$ cat src/rtl/uart_pkg.sv
// Shared UART definitions: transmit FSM state encoding, frame line levels
// and the parity helper used when building frames.
package uart_pkg;

    // Transmit FSM states; PARITY is only entered when parity is compiled in.
    typedef enum logic [2:0] {
        IDLE   = 3'd0,
        START  = 3'd1,
        DATA   = 3'd2,
        PARITY = 3'd3,
        STOP   = 3'd4
    } tx_state_t;

    // Line levels for the framing bits; the idle line sits at STOP_BIT.
    localparam logic START_BIT = 1'b0;
    localparam logic STOP_BIT  = 1'b1;

    // Parity over the data bits; odd=1 selects odd parity.
    // Callers zero-extend their data, which leaves the XOR reduction unchanged.
    function automatic logic parity_bit(input logic [63:0] data, input logic odd);
        return (^data) ^ odd;
    endfunction

endpackage

$ cat src/rtl/uart_tx_buffer.sv
// Synchronous TX byte buffer: filled by the host, drained by the serializer.
// Pointers wrap modulo depth; count is one bit wider than the pointers so
// full and empty are distinguishable. Flags are registered from the next count.
// Overflow is sticky until reset and records a write dropped while full.
module uart_tx_buffer
    import uart_pkg::*;
#(
    parameter int DATA_BITS  = 8,
    parameter int FIFO_WIDTH = 2
) (
    input  logic                 clk,
    input  logic                 rst_n,
    input  logic [DATA_BITS-1:0] wr_data,
    input  logic                 wr_en,
    input  logic                 rd_en,
    output logic [DATA_BITS-1:0] rd_data,
    output logic                 empty,
    output logic                 full,
    output logic                 overflow
);

    localparam int DEPTH = 1 << FIFO_WIDTH;
    localparam logic [FIFO_WIDTH:0] COUNT_FULL = (FIFO_WIDTH + 1)'(DEPTH);
    localparam logic [FIFO_WIDTH:0] COUNT_ONE  = (FIFO_WIDTH + 1)'(1);

    logic [DATA_BITS-1:0]  mem [DEPTH];
    logic [FIFO_WIDTH-1:0] wr_ptr;
    logic [FIFO_WIDTH-1:0] rd_ptr;
    logic [FIFO_WIDTH:0]   count;
    logic [FIFO_WIDTH:0]   count_next;
    logic                  do_wr;
    logic                  do_rd;

    assign rd_data = mem[rd_ptr];

    // Accept/pop decisions; a pop in the same cycle frees a slot for a write when full.
    always_comb begin
        do_rd      = rd_en && (count != '0);
        do_wr      = wr_en && ((count != COUNT_FULL) || do_rd);
        count_next = count;
        if (do_wr && !do_rd) begin
            count_next = count + COUNT_ONE;
        end else if (!do_wr && do_rd) begin
            count_next = count - COUNT_ONE;
        end
    end

    // Pointer, count and flag registers.
    always_ff @(posedge clk or negedge rst_n) begin
        if (!rst_n) begin
            wr_ptr   <= '0;
            rd_ptr   <= '0;
            count    <= '0;
            empty    <= 1'b1;
            full     <= 1'b0;
            overflow <= 1'b0;
        end else begin
            if (do_wr) begin
                wr_ptr <= wr_ptr + 1'b1;
            end
            if (do_rd) begin
                rd_ptr <= rd_ptr + 1'b1;
            end
            count    <= count_next;
            empty    <= (count_next == '0);
            full     <= (count_next == COUNT_FULL);
            overflow <= overflow | (wr_en && !do_wr);
        end
    end

    // Storage array; contents need no reset because the pointers define validity.
    always_ff @(posedge clk) begin
        if (do_wr) begin
            mem[wr_ptr] <= wr_data;
        end
    end

endmodule

$ cat src/rtl/uart_tx_serializer.sv
// UART transmit path: host bytes go into uart_tx_buffer and are serialized
// LSB-first as start/data/[parity]/stop frames, CLKS_PER_BIT clocks per bit.
// Define UART_TX_PARITY_EN to insert a parity bit after the data bits.
// All outputs are registered. tx_state exposes the FSM state for observation.
//
// Handshake: Load_Data is a one-cycle strobe qualified by !BIST_Mode; there is
// no ready - a strobe while the buffer is full (and no pop that cycle) is
// dropped and latches FIFO_Overflow.
module uart_tx_serializer
    import uart_pkg::*;
#(
    parameter int DATA_BITS    = 8,
    parameter int FIFO_WIDTH   = 2,
    parameter int CLKS_PER_BIT = 16,
    parameter int PARITY_ODD   = 0
) (
    input  logic                 clk,
    input  logic                 rst_n,
    input  logic [DATA_BITS-1:0] Tx_Data,
    input  logic                 Load_Data,
    input  logic                 BIST_Mode,
    output logic                 Tx_Out,
    output logic                 Tx_Busy,
    output logic                 FIFO_Empty,
    output logic                 FIFO_Full,
    output logic                 FIFO_Overflow,
    output tx_state_t            tx_state
);

    localparam int TW    = $clog2(CLKS_PER_BIT);
    localparam int IDX_W = (DATA_BITS > 1) ? $clog2(DATA_BITS) : 1;
    localparam logic [TW-1:0]    TIMER_LAST = TW'(CLKS_PER_BIT - 1);
    localparam logic [TW-1:0]    TIMER_ONE  = TW'(1);
    localparam logic [IDX_W-1:0] IDX_LAST   = IDX_W'(DATA_BITS - 1);
    localparam logic [IDX_W-1:0] IDX_ONE    = IDX_W'(1);
    localparam logic             ODD        = (PARITY_ODD != 0);

`ifdef UART_TX_PARITY_EN
    localparam tx_state_t AFTER_DATA = PARITY;
`else
    localparam tx_state_t AFTER_DATA = STOP;
`endif

    tx_state_t            state;
    tx_state_t            state_next;
    logic [TW-1:0]        timer;
    logic [TW-1:0]        timer_next;
    logic [IDX_W-1:0]     bit_idx;
    logic [IDX_W-1:0]     bit_idx_next;
    logic [DATA_BITS-1:0] shift;
    logic [DATA_BITS-1:0] shift_next;
    logic                 par;
    logic                 par_next;
    logic                 tx_out_next;
    logic                 busy_next;
    logic                 pop;
    logic                 can_pop;
    logic                 bit_last;
    logic [DATA_BITS-1:0] rd_data;
    logic                 buf_empty;

    uart_tx_buffer #(
        .DATA_BITS (DATA_BITS),
        .FIFO_WIDTH(FIFO_WIDTH)
    ) u_buffer (
        .clk     (clk),
        .rst_n   (rst_n),
        .wr_data (Tx_Data),
        .wr_en   (Load_Data && !BIST_Mode),
        .rd_en   (pop),
        .rd_data (rd_data),
        .empty   (buf_empty),
        .full    (FIFO_Full),
        .overflow(FIFO_Overflow)
    );

    assign FIFO_Empty = buf_empty;
    assign tx_state   = state;

    // Next-state, bit timing and shift control; the line level is decoded from the next state.
    always_comb begin
        state_next   = state;
        timer_next   = timer;
        bit_idx_next = bit_idx;
        shift_next   = shift;
        par_next     = par;
        pop          = 1'b0;
        can_pop      = !buf_empty && !BIST_Mode;
        bit_last     = (timer == TIMER_LAST);

        case (state)
            IDLE: begin
                if (can_pop) begin
                    pop        = 1'b1;
                    state_next = START;
                    timer_next = '0;
                    shift_next = rd_data;
                    par_next   = parity_bit(64'(rd_data), ODD);
                end
            end
            START: begin
                if (bit_last) begin
                    state_next   = DATA;
                    timer_next   = '0;
                    bit_idx_next = '0;
                end else begin
                    timer_next = timer + TIMER_ONE;
                end
            end
            DATA: begin
                if (bit_last) begin
                    timer_next = '0;
                    if (bit_idx == IDX_LAST) begin
                        state_next = AFTER_DATA;
                    end else begin
                        bit_idx_next = bit_idx + IDX_ONE;
                        shift_next   = shift >> 1;
                    end
                end else begin
                    timer_next = timer + TIMER_ONE;
                end
            end
            PARITY: begin
                if (bit_last) begin
                    state_next = STOP;
                    timer_next = '0;
                end else begin
                    timer_next = timer + TIMER_ONE;
                end
            end
            STOP: begin
                if (bit_last) begin
                    timer_next = '0;
                    // Back-to-back frames: the next start bit follows the stop bit directly.
                    if (can_pop) begin
                        pop        = 1'b1;
                        state_next = START;
                        shift_next = rd_data;
                        par_next   = parity_bit(64'(rd_data), ODD);
                    end else begin
                        state_next = IDLE;
                    end
                end else begin
                    timer_next = timer + TIMER_ONE;
                end
            end
            default: begin
                state_next = IDLE;
                timer_next = '0;
            end
        endcase

        case (state_next)
            START:   tx_out_next = START_BIT;
            DATA:    tx_out_next = shift_next[0];
            PARITY:  tx_out_next = par_next;
            default: tx_out_next = STOP_BIT;
        endcase
        busy_next = (state_next != IDLE);
    end

    // FSM, timer, shift register and registered line outputs.
    always_ff @(posedge clk or negedge rst_n) begin
        if (!rst_n) begin
            state   <= IDLE;
            timer   <= '0;
            bit_idx <= '0;
            shift   <= '0;
            par     <= 1'b0;
            Tx_Out  <= STOP_BIT;
            Tx_Busy <= 1'b0;
        end else begin
            state   <= state_next;
            timer   <= timer_next;
            bit_idx <= bit_idx_next;
            shift   <= shift_next;
            par     <= par_next;
            Tx_Out  <= tx_out_next;
            Tx_Busy <= busy_next;
        end
    end

endmodule

$ cat config.mk
export PLATFORM = ihp-sg13g2
export DESIGN_NAME = uart_tx_serializer
export DESIGN_NICKNAME = d
export VERILOG_FILES = /design/src/rtl/uart_pkg.sv /design/src/rtl/uart_tx_buffer.sv /design/src/rtl/uart_tx_serializer.sv
export SDC_FILE = /design/constraint.sdc
export NUM_CORES = 1
export LEC_CHECK = 0
export ABC_CLOCK_PERIOD_IN_PS = 1500
export BUFFER_PORTS_ARGS = -buffer_cell sg13g2_buf_2
export CAP_MARGIN = 0
export CORE_AREA = 25 25 132 135
export DETAILED_ROUTE_END_ITERATION = 6
export DIE_AREA = 0 0 157 160
export PLACE_DENSITY = 0.71
export SLEW_MARGIN = 0
export SYNTH_ARGS = -nofsm -noshare
export SYNTH_HDL_FRONTEND = slang
export SYNTH_SLANG_ARGS = --single-unit
$ cat constraint.sdc
create_clock -name clk -period 1.5 [get_ports clk]
set_input_delay 0.3 -clock clk [delete_from_list [all_inputs] [get_ports clk]]
set_output_delay 0.3 -clock clk [all_outputs]
set_load 0.1 [all_outputs]
==> results_dict.tcl, run 1 <==
set metrics [dict create \
    ioPinCount 20 \
    tritoncts "built" \
    drt-total-wl_microns 8490 \
    core_sq_mm 0.0113 \
    ir_worst_vdd_uv 6500 \
    dp_slack_ns 0.120 \
    finalWorstSetupSlack_ns 0.169 \
    status "finished, violations left" \
    grt_pass1_vias 2308 \
    maxCapViolCount 0 \
    antenna_found_initial 0 \
    multi_input_area_sq_mm 0.00228 \
    drt_iter0_drc 57 \
    clock_sinks 63 \
    metal3_length_microns 3800 \
    period_minus_slack_ns 1.33 \
    end_kind "flop" \
    htree_num_levels 4 \
    fin_tns_setup_ns 0 \
    power.leakage_uw 0.333 \
    drive_gt1_share_pct 15.1 \
    fillers 605 \
    cp.required_ns 1.70 \
    root_buffer "buf_4" \
    syn_inst 257 \
    critPathKind "flop to flop" \
    cp-start-kind "flop" \
    regArea_sq_mm 0.00309 \
    dieArea_sq_mm 0.0251 \
    mappedNetlistArea_sq_mm 0.00552 \
    hpwl_microns 6180 \
    drt_first_pass_iters 4 \
    wl_metal2_microns 4530 \
    slew_viol_final 0 \
    ys_ff_latch 63 \
    seq_area_frac_synth_pct 55.9 \
    grt_pass1_wl_microns 14300 \
    period_share_pct 88.7 \
    route.detailed.drc 0 \
    final_cell_count_no_fill 351 \
    start_util_pct 49.0 \
    clock_latency_ns 0.33 \
    critical_path_arrival_ns 1.53 \
    die_y_microns 160 \
    drv_fanout 1 \
    powerDensity_mw_per_mm2 842 \
    path_max_fanout 7 \
    finalPower_uw 5490 \
    grt_overflow 0 \
    dr_wl_metal4_microns 132 \
    cts_setup_buffers 0 \
    tightest_slew_ns 0.378 \
    holdBufCountCts 0 \
    avgViaCountPerCell 6.09 \
    ys_types 33 \
    vias 2139 \
    hold_viol 0 \
    post_drt_wl_per_cell_microns 24.2 \
    path_clk_slew_ns 0.03 \
    synth-warning-count 1 \
    finalSetupViolations 0 \
    final_antenna_net_count 0 \
    grt.total_usage_pct 5.08 \
    dieWidth_microns 157 \
    gpl.final_weighted_congestion 0.500 \
    timing.fmax_ghz 0.751 \
    tap_cells 0 \
    grt_max_degree 17 \
    slew_headroom_pct 84.9 \
    cts.path.max_buffers 2 \
    fin_skew_ns 0.00465 \
    finalNetCount 350 \
    hold_path_class "input port to flop" \
    portBuffers 19 \
    synth_area_per_cell_sq_um 21.5 \
    fin_util_pct 57.8 \
    area_delta_synth_final_pct 18.0 \
    violations "fanout limit" \
    rsz0062_at_grt "no" \
    row_count 28 \
    placed_cells 319 \
    antenna_cells 0 \
    numCtsBuffers 17 \
]
[repair_timing]
item,CTS,global route
endpoints found under the hold margin,0,0
setup endpoints to repair,0,1
resized for setup,0,0
[layout by cell type, fill, tap and decap left out, drive strengths merged, types with 8 or more instances in the layout]
cell type,n
a21oi,11
a22oi,10
buf,71
dfrbpq,63
inv,14
mux2,33
mux4,8
nand2,22
nor2,10
nor3,8
o21ai,13
tiehi,32
xnor2,12
[flip-flops by register name (all words and copies together) (netlist names)]
name	count
Tx_Busy	1
Tx_Out	1
bit_idx	3
par	1
shift	8
timer	4
tx_state	3
u_buffer.count	3
u_buffer.empty	1
u_buffer.full	1
u_buffer.mem	32
u_buffer.overflow	1
u_buffer.rd_ptr	2
u_buffer.wr_ptr	2
[kinds of logic (layout without fill, tap and decap cells)]
kind of cell              count (synthesis)  after routing  share of synthesized area, %
xor gates and xnor gates                 16             16                          4.20
AOI/OAI and AO/OA                        40             40                          7.55
muxes                                    41             41                          16.4
and+or+nand+nor                          74             74                          13.2
buffers and inverters                    22             85                          2.66
DFF                                      63             63                          55.9
other                                     1             32                         0.131
[worst max-delay path, stage by stage, from the launching register on]
cell,delay [ns]
dfrbpq_1,0.24
nand4_1,0.20
buf_1,0.15
and2_1,0.17
nor3_1,0.22
mux2_1,0.16
o21ai_1,0.07
[per-layer routing]
metal,vias up,part of all wire (%),track usage (%)
Metal5,-,0.39,0
Metal4,4,1.6,0.0715
Metal3,29,45,8.16
Metal2,981,53,12.5
Metal1,1125,-,-
[power breakdown]
group / switching (uW) / total (uW) / internal (uW)
registers: 189 / 3130 / 2940
clock network: 478 / 1390 / 908
logic: 446 / 969 / 523
[cell usage after synthesis]
cell type	number	area, sq um
nor4_2	4	87.1
and4_1	1	14.5
and2_1	3	27.2
nand3b_1	5	63.5
tiehi	1	7.26
mux2_1	33	599
xnor2_1	12	174
nor3_1	8	72.6
or4_1	3	43.5
a22oi_1	10	108
buf_1	6	43.5
nand2_2	1	10.9
and3_1	2	25.4
buf_2	2	18.1
buf_4	1	14.5
a21oi_2	2	29.0
nor2b_1	3	27.2
inv_1	13	70.8
nand2_1	21	152
a21o_1	4	50.8
mux4_1	8	305
or3_1	1	12.7
nor4_1	1	10.9
nand3_1	5	45.4
a221oi_1	2	29.0
nand2b_1	4	36.3
o21ai_1	13	118
nand4_1	2	21.8
xor2_1	4	58.1
a21oi_1	9	81.6
dfrbpq_1	63	3090
nor2_2	2	21.8
nor2_1	8	58.1
[worst paths after layout]
check,start,end,slack [ns],depth (start not counted)
max in group asynchronous,rst_n,tx_state[2],0.99,2
worst max-delay path,timer[1],u_buffer.count[1],0.17,6
min in group asynchronous,rst_n,shift[6],0.22,1
worst min-delay path,Tx_Data[2],u_buffer.mem[1][2],0.19,2
worst min register to register,shift[5],shift[5],0.28,2
worst max register to register,timer[1],u_buffer.count[1],0.17,6
[layout make-up]
class                           instances  area share [%]
Tie cell                               32            3.56
Clock inverter                          1          0.0835
Sequential cell                        63            47.4
Timing Repair Buffer                   40            5.21
Clock buffer                           31            7.57
Multi-Input combinational cell        171            35.1
Inverter                               13            1.09
[stage by stage]
stage / hold WS, ns / instance area (sq um)
2_1_floorplan: 0.261 / 5780
3_3_place_gp: 0.271 / 6020
3_5_place_dp: 0.274 / 6020
4_1_cts: 0.171 / 6520
5_1_grt: 0.155 / 6520
6_report: 0.187 / 6520
No activity file was read; power rests on OpenSTA's default activity.
==> run 2: changes to the inputs <==
--- a/config.mk
+++ b/config.mk
@@ -9,6 +9,7 @@
 export BUFFER_PORTS_ARGS = -buffer_cell sg13g2_buf_2
 export CAP_MARGIN = 0
 export CORE_AREA = 25 25 132 135
+export CTS_BUF_LIST = sg13g2_buf_8
 export DETAILED_ROUTE_END_ITERATION = 6
 export DIE_AREA = 0 0 157 160
 export PLACE_DENSITY = 0.71
==> results_dict.tcl, run 2 (synthesis gave the netlist of run 1 again) <==
set metrics [dict create \
    status "finished, violations left" \
    violations "fanout limit" \
    grt_pass1_wl_microns 14200 \
    largest_reg_flops 32 \
    cp_top_family "simple AND/OR/NAND/NOR gates" \
    rsz0062_at_grt "no" \
    ir_worst_vdd_uv 5880 \
    cp-start-kind "flop" \
    final_cell_mix "dfrbpq_1 (60), mux2_1 (33), tiehi (32)" \
    route.detailed.drc 0 \
    powerDensity_mw_per_mm2 836 \
    crit_buf_inv 1 \
    finalNetCount 350 \
    fillers 602 \
    cts_setup_buffers 0 \
    drive_gt1_share_pct 15.1 \
    grt_overflow 0 \
    avgViaCountPerCell 6.05 \
    portBuffers 19 \
    clkPwrFrac_pct 24.6 \
    seqPwrFrac_pct 57.6 \
    antenna_found_initial 0 \
    worst_r2r_startpoint "timer[1]" \
    comb_power_share_pct 17.8 \
    grt_max_degree 17 \
    dieWidth_microns 157 \
    drv_fanout 1 \
    min_from "shift[5]" \
    finalSetupViolations 0 \
    period_minus_slack_ns 1.32 \
    cpPeakStageDelay_ns 0.24 \
    tap_cells 0 \
    slew_viol_final 0 \
    post_drt_wl_per_cell_microns 24.1 \
    die_y_microns 160 \
    critPathKind "flop to flop" \
    clock_sinks 63 \
    clock_latency_ns 0.22 \
    ioPinCount 20 \
    dpl_cell_area_sq_mm 0.00602 \
    hpwl_microns 6180 \
    fin_util_pct 57.6 \
    slowest_stage "dfrbpq_1" \
    largest-register "u_buffer.mem" \
    crit_cells 6 \
    start_util_pct 49.0 \
    fin_skew_ns 0.00499 \
    timing.fmax_ghz 0.757 \
    drt_iter0_drc 83 \
    cts_resized 0 \
    path_max_fanout 7 \
    placed_cells 319 \
    antenna_cells 0 \
    tightest_slew_ns 0.388 \
    dieArea_sq_mm 0.0251 \
    p_sw_share_pct 20.5 \
    hold_viol 0 \
    grt_pass1_vias 2310 \
    drt-total-wl_microns 8450 \
    root_buffer "buf_8" \
    r2r_slack_ns 0.18 \
    crit_start "timer[1]" \
    multi_input_area_sq_mm 0.00228 \
    final_cell_count_no_fill 351 \
    drt_first_pass_iters 4 \
    area_delta_synth_final_pct 17.7 \
    cts.path.max_buffers 2 \
    htree_num_levels 4 \
    tritoncts "built" \
    maxCapViolCount 0 \
    critical_path_arrival_ns 1.42 \
    final_common_cell "dfrbpq_1" \
    p_sw_uw 1120 \
    gpl.final_weighted_congestion 0.500 \
    power.leakage_uw 0.335 \
    finish.instance_area_sq_mm 0.00650 \
    cp.required_ns 1.60 \
    hold_path_depth 2 \
    core_sq_mm 0.0113 \
    p_int_uw 4320 \
    numCtsBuffers 17 \
    crit_path_cell_trace "nand4_1 > buf_1 > and2_1 > nor3_1 > mux2_1 > o21ai_1" \
    hold_path_class "flop to flop" \
    reg2regPathDepth 6 \
    regArea_sq_mm 0.00309 \
    row_count 28 \
    period_share_pct 88.1 \
    grt.total_usage_pct 5.07 \
    end_kind "flop" \
    path_clk_slew_ns 0.03 \
    reg_top3 "u_buffer.mem (32), shift (8), timer (4)" \
    final_antenna_net_count 0 \
    slew_headroom_pct 84.5 \
    vias 2125 \
]
==> run 2: stage by stage <==
stage	power, uW	hold slack (ns)	setup slack [ns]	setup TNS [ns]
after floorplan	3890	0.261	-0.0420	-0.336
after global routing	5700	0.271	0.0397	0
after detailed placement	4120	0.274	0.120	0
final	5440	0.282	0.179	0
after global placement	4090	0.271	0.159	0
after CTS	5480	0.277	0.125	0
==> run 2: power by group through the flow <==
stage          Combinational [uW]  Sequential [uW]  Clock [uW]
2_1_floorplan                 751             3140           0
4_1_cts                       976             3140        1370
3_5_place_dp                  967             3160           0
5_1_grt                      1070             3180        1450
6_report                      967             3130        1340
3_3_place_gp                  941             3150           0
==> run 2: worst min-delay path, stage by stage (launching register included) <==
cell and delay [ns]:
dfrbpq_1 0.18, nand2_1 0.04, nand2_1 0.04
==> run 2: path summary, 6_finish.rpt <==
path	end
hold reg to reg	shift[5]
max in group asynchronous	tx_state[2]
setup reg to reg	u_buffer.count[1]
min in group asynchronous	shift[6]
hold / removal	shift[5]
setup / recovery	u_buffer.count[1]
==> run 2: cell type report <==
cell class	count	area share, %
tie cells	32	3.57
clock inverters	15	1.26
flip-flops and latches	63	47.6
repair buffers	40	5.22
multi-input cells	171	35.1
inverters	13	1.09
clock buffers	17	6.17
==> run 2: routing by layer <==
layer / global-route usage (%) / routed length, microns / part of all wire [%] / vias up
Metal1: - / - / - / 1131
Metal2: 12.3 / 4510 / 53 / 977
Metal3: 8.27 / 3820 / 45 / 17
Metal4: 0.0715 / 119 / 1.4 / 0
Metal5: 0 / 0 / 0 / -
==> run 2: timing repair <==
item                                    4_1_cts  5_1_grt
hold endpoints to repair                      0        0
endpoints found under the setup margin        0        1
hold buffers                                  0        0
==> run 3: changes to the inputs <==
--- a/config.mk
+++ b/config.mk
@@ -8,11 +8,11 @@
 export ABC_CLOCK_PERIOD_IN_PS = 1500
 export BUFFER_PORTS_ARGS = -buffer_cell sg13g2_buf_2
 export CAP_MARGIN = 0
-export CORE_AREA = 25 25 132 135
+export CORE_AREA = 25 25 127 130
 export CTS_BUF_LIST = sg13g2_buf_8
 export DETAILED_ROUTE_END_ITERATION = 6
-export DIE_AREA = 0 0 157 160
-export PLACE_DENSITY = 0.71
+export DIE_AREA = 0 0 152 155
+export PLACE_DENSITY = 0.77
 export SLEW_MARGIN = 0
 export SYNTH_ARGS = -nofsm -noshare
 export SYNTH_HDL_FRONTEND = slang
==> results_dict.tcl, run 3 (synthesis gave the netlist of run 1 again) <==
set metrics [dict create \
    status "finished, violations left" \
    violations "fanout limit" \
    area_delta_synth_final_pct 17.4 \
    top_layer "Metal4" \
    portBuffers 19 \
    slew_headroom_pct 86.2 \
    crit_start "timer[0]" \
    avgViaCountPerCell 6.02 \
    maxCapViolCount 0 \
    reg_top3 "u_buffer.mem (32), shift (8), timer (4)" \
    die_y_microns 155 \
    dpl_cell_area_sq_mm 0.00601 \
    path_max_fanout 8 \
    dp_slack_ns 0.135 \
    final_antenna_net_count 0 \
    hpwl_microns 6250 \
    post_drt_wl_per_cell_microns 24.3 \
    final_common_cell "dfrbpq_1" \
    reg2regPathDepth 6 \
    finalSetupViolations 0 \
    powerDensity_mw_per_mm2 843 \
    path_clk_slew_ns 0.03 \
    regArea_sq_mm 0.00309 \
    final_cell_mix "dfrbpq_1 (60), mux2_1 (33), tiehi (32)" \
    fin_tns_setup_ns 0 \
    fin_skew_ns 0.00533 \
    end_kind "flop" \
    cts_resized 0 \
    drv_fanout 1 \
    timing.fmax_ghz 0.734 \
    clock_sinks 63 \
    drt_iter0_drc 124 \
    grt_overflow 0 \
    rsz0062_at_grt "no" \
    htree_num_levels 4 \
    start_util_pct 53.4 \
    core_sq_mm 0.0103 \
    numCtsBuffers 17 \
    crit_path_end "u_buffer.mem[3][7]" \
    critical_path_arrival_ns 1.47 \
    row_count 27 \
    ioPinCount 20 \
    tap_cells 0 \
    clock_latency_ns 0.23 \
    largest_reg_flops 32 \
    dieWidth_microns 152 \
    tightest_slew_ns 0.345 \
    wl_metal2_microns 4460 \
    largest-register "u_buffer.mem" \
    finalNetCount 348 \
    cts_setup_buffers 0 \
    drt_first_pass_iters 4 \
    cp.required_ns 1.61 \
    cts.path.max_buffers 2 \
    ir_worst_vdd_uv 4630 \
    finalWorstSetupSlack_ns 0.138 \
    power.leakage_uw 0.277 \
    dieArea_sq_mm 0.0236 \
    worst_r2r_startpoint "timer[0]" \
    fillers 530 \
    metal3_length_microns 3800 \
    period_share_pct 90.8 \
    grt.total_usage_pct 5.33 \
    route.detailed.drc 0 \
    holdBufCountCts 0 \
    period_minus_slack_ns 1.36 \
    grt_pass1_vias 2229 \
    antenna_found_initial 0 \
    critPathKind "flop to flop" \
    antenna_cells 0 \
    r2r_slack_ns 0.14 \
    dr_wl_metal4_microns 222 \
    slew_viol_final 0 \
    grt_max_degree 17 \
    root_buffer "buf_8" \
    hold_path_class "flop to flop" \
    cp-start-kind "flop" \
    hold_viol 0 \
    tritoncts "built" \
    grt_pass1_wl_microns 14100 \
    gpl.final_weighted_congestion 0.469 \
    drive_gt1_share_pct 15.5 \
    timing.rr.end "u_buffer.mem[3][7]" \
    drt-total-wl_microns 8480 \
    finish.instance_area_sq_mm 0.00649 \
    vias 2102 \
    multi_input_area_sq_mm 0.00228 \
]
[run 3: final cells by class]
class                      count  share of cell area (%)
sequential                    63                    47.7
timing repair buffer          38                    5.03
tie                           32                    3.58
clock inverter                15                    1.26
multi-input combinational    171                    35.2
inverter                      13                    1.09
clock buffer                  17                    6.18
[run 3: stage by stage]
stage                     utilization, %  power (uW)  hold slack, ns  cells
after floorplan                        -        3890           0.261    288
after global placement              58.1        4080           0.272    317
after detailed placement            58.1        4140           0.275    317
after CTS                           62.8        5510           0.276    349
after global routing                62.8        5720           0.266    349
final                               62.8        5470           0.279    349
[run 3: metal layers]
| metal | up-vias | global-route usage [%] |
|---|---|---|
| Metal1 | 1119 | - |
| Metal2 | 943 | 13.6 |
| Metal3 | 40 | 8.31 |
| Metal4 | 0 | 0.0582 |
| Metal5 | - | 0 |
[run 3: worst min-delay path by stage]
| stage | depth (start not counted) | to | startpoint |
|---|---|---|---|
| finish | 2 | shift[1] | shift[1] |
| global route | 2 | u_buffer.mem[0][0] | Tx_Data[0] |
| CTS | 2 | u_buffer.mem[3][0] | Tx_Data[0] |
| detailed placement | 2 | shift[1] | shift[1] |
| global placement | 2 | shift[1] | shift[1] |
| floorplan | 2 | shift[1] | shift[1] |
[run 3: worst max-delay path: stages (launching register included)]
cell,delay (ns)
dfrbpq_1,0.25
nand4_1,0.11
buf_1,0.15
nand2_2,0.06
a21oi_2,0.12
or4_1,0.36
mux2_1,0.19
[run 3: power breakdown]
part / switching, uW / total, uW / internal, uW
Sequential: 193 / 3140 / 2940
Combinational: 450 / 973 / 523
Clock: 503 / 1360 / 853
Total: 1150 / 5470 / 4320
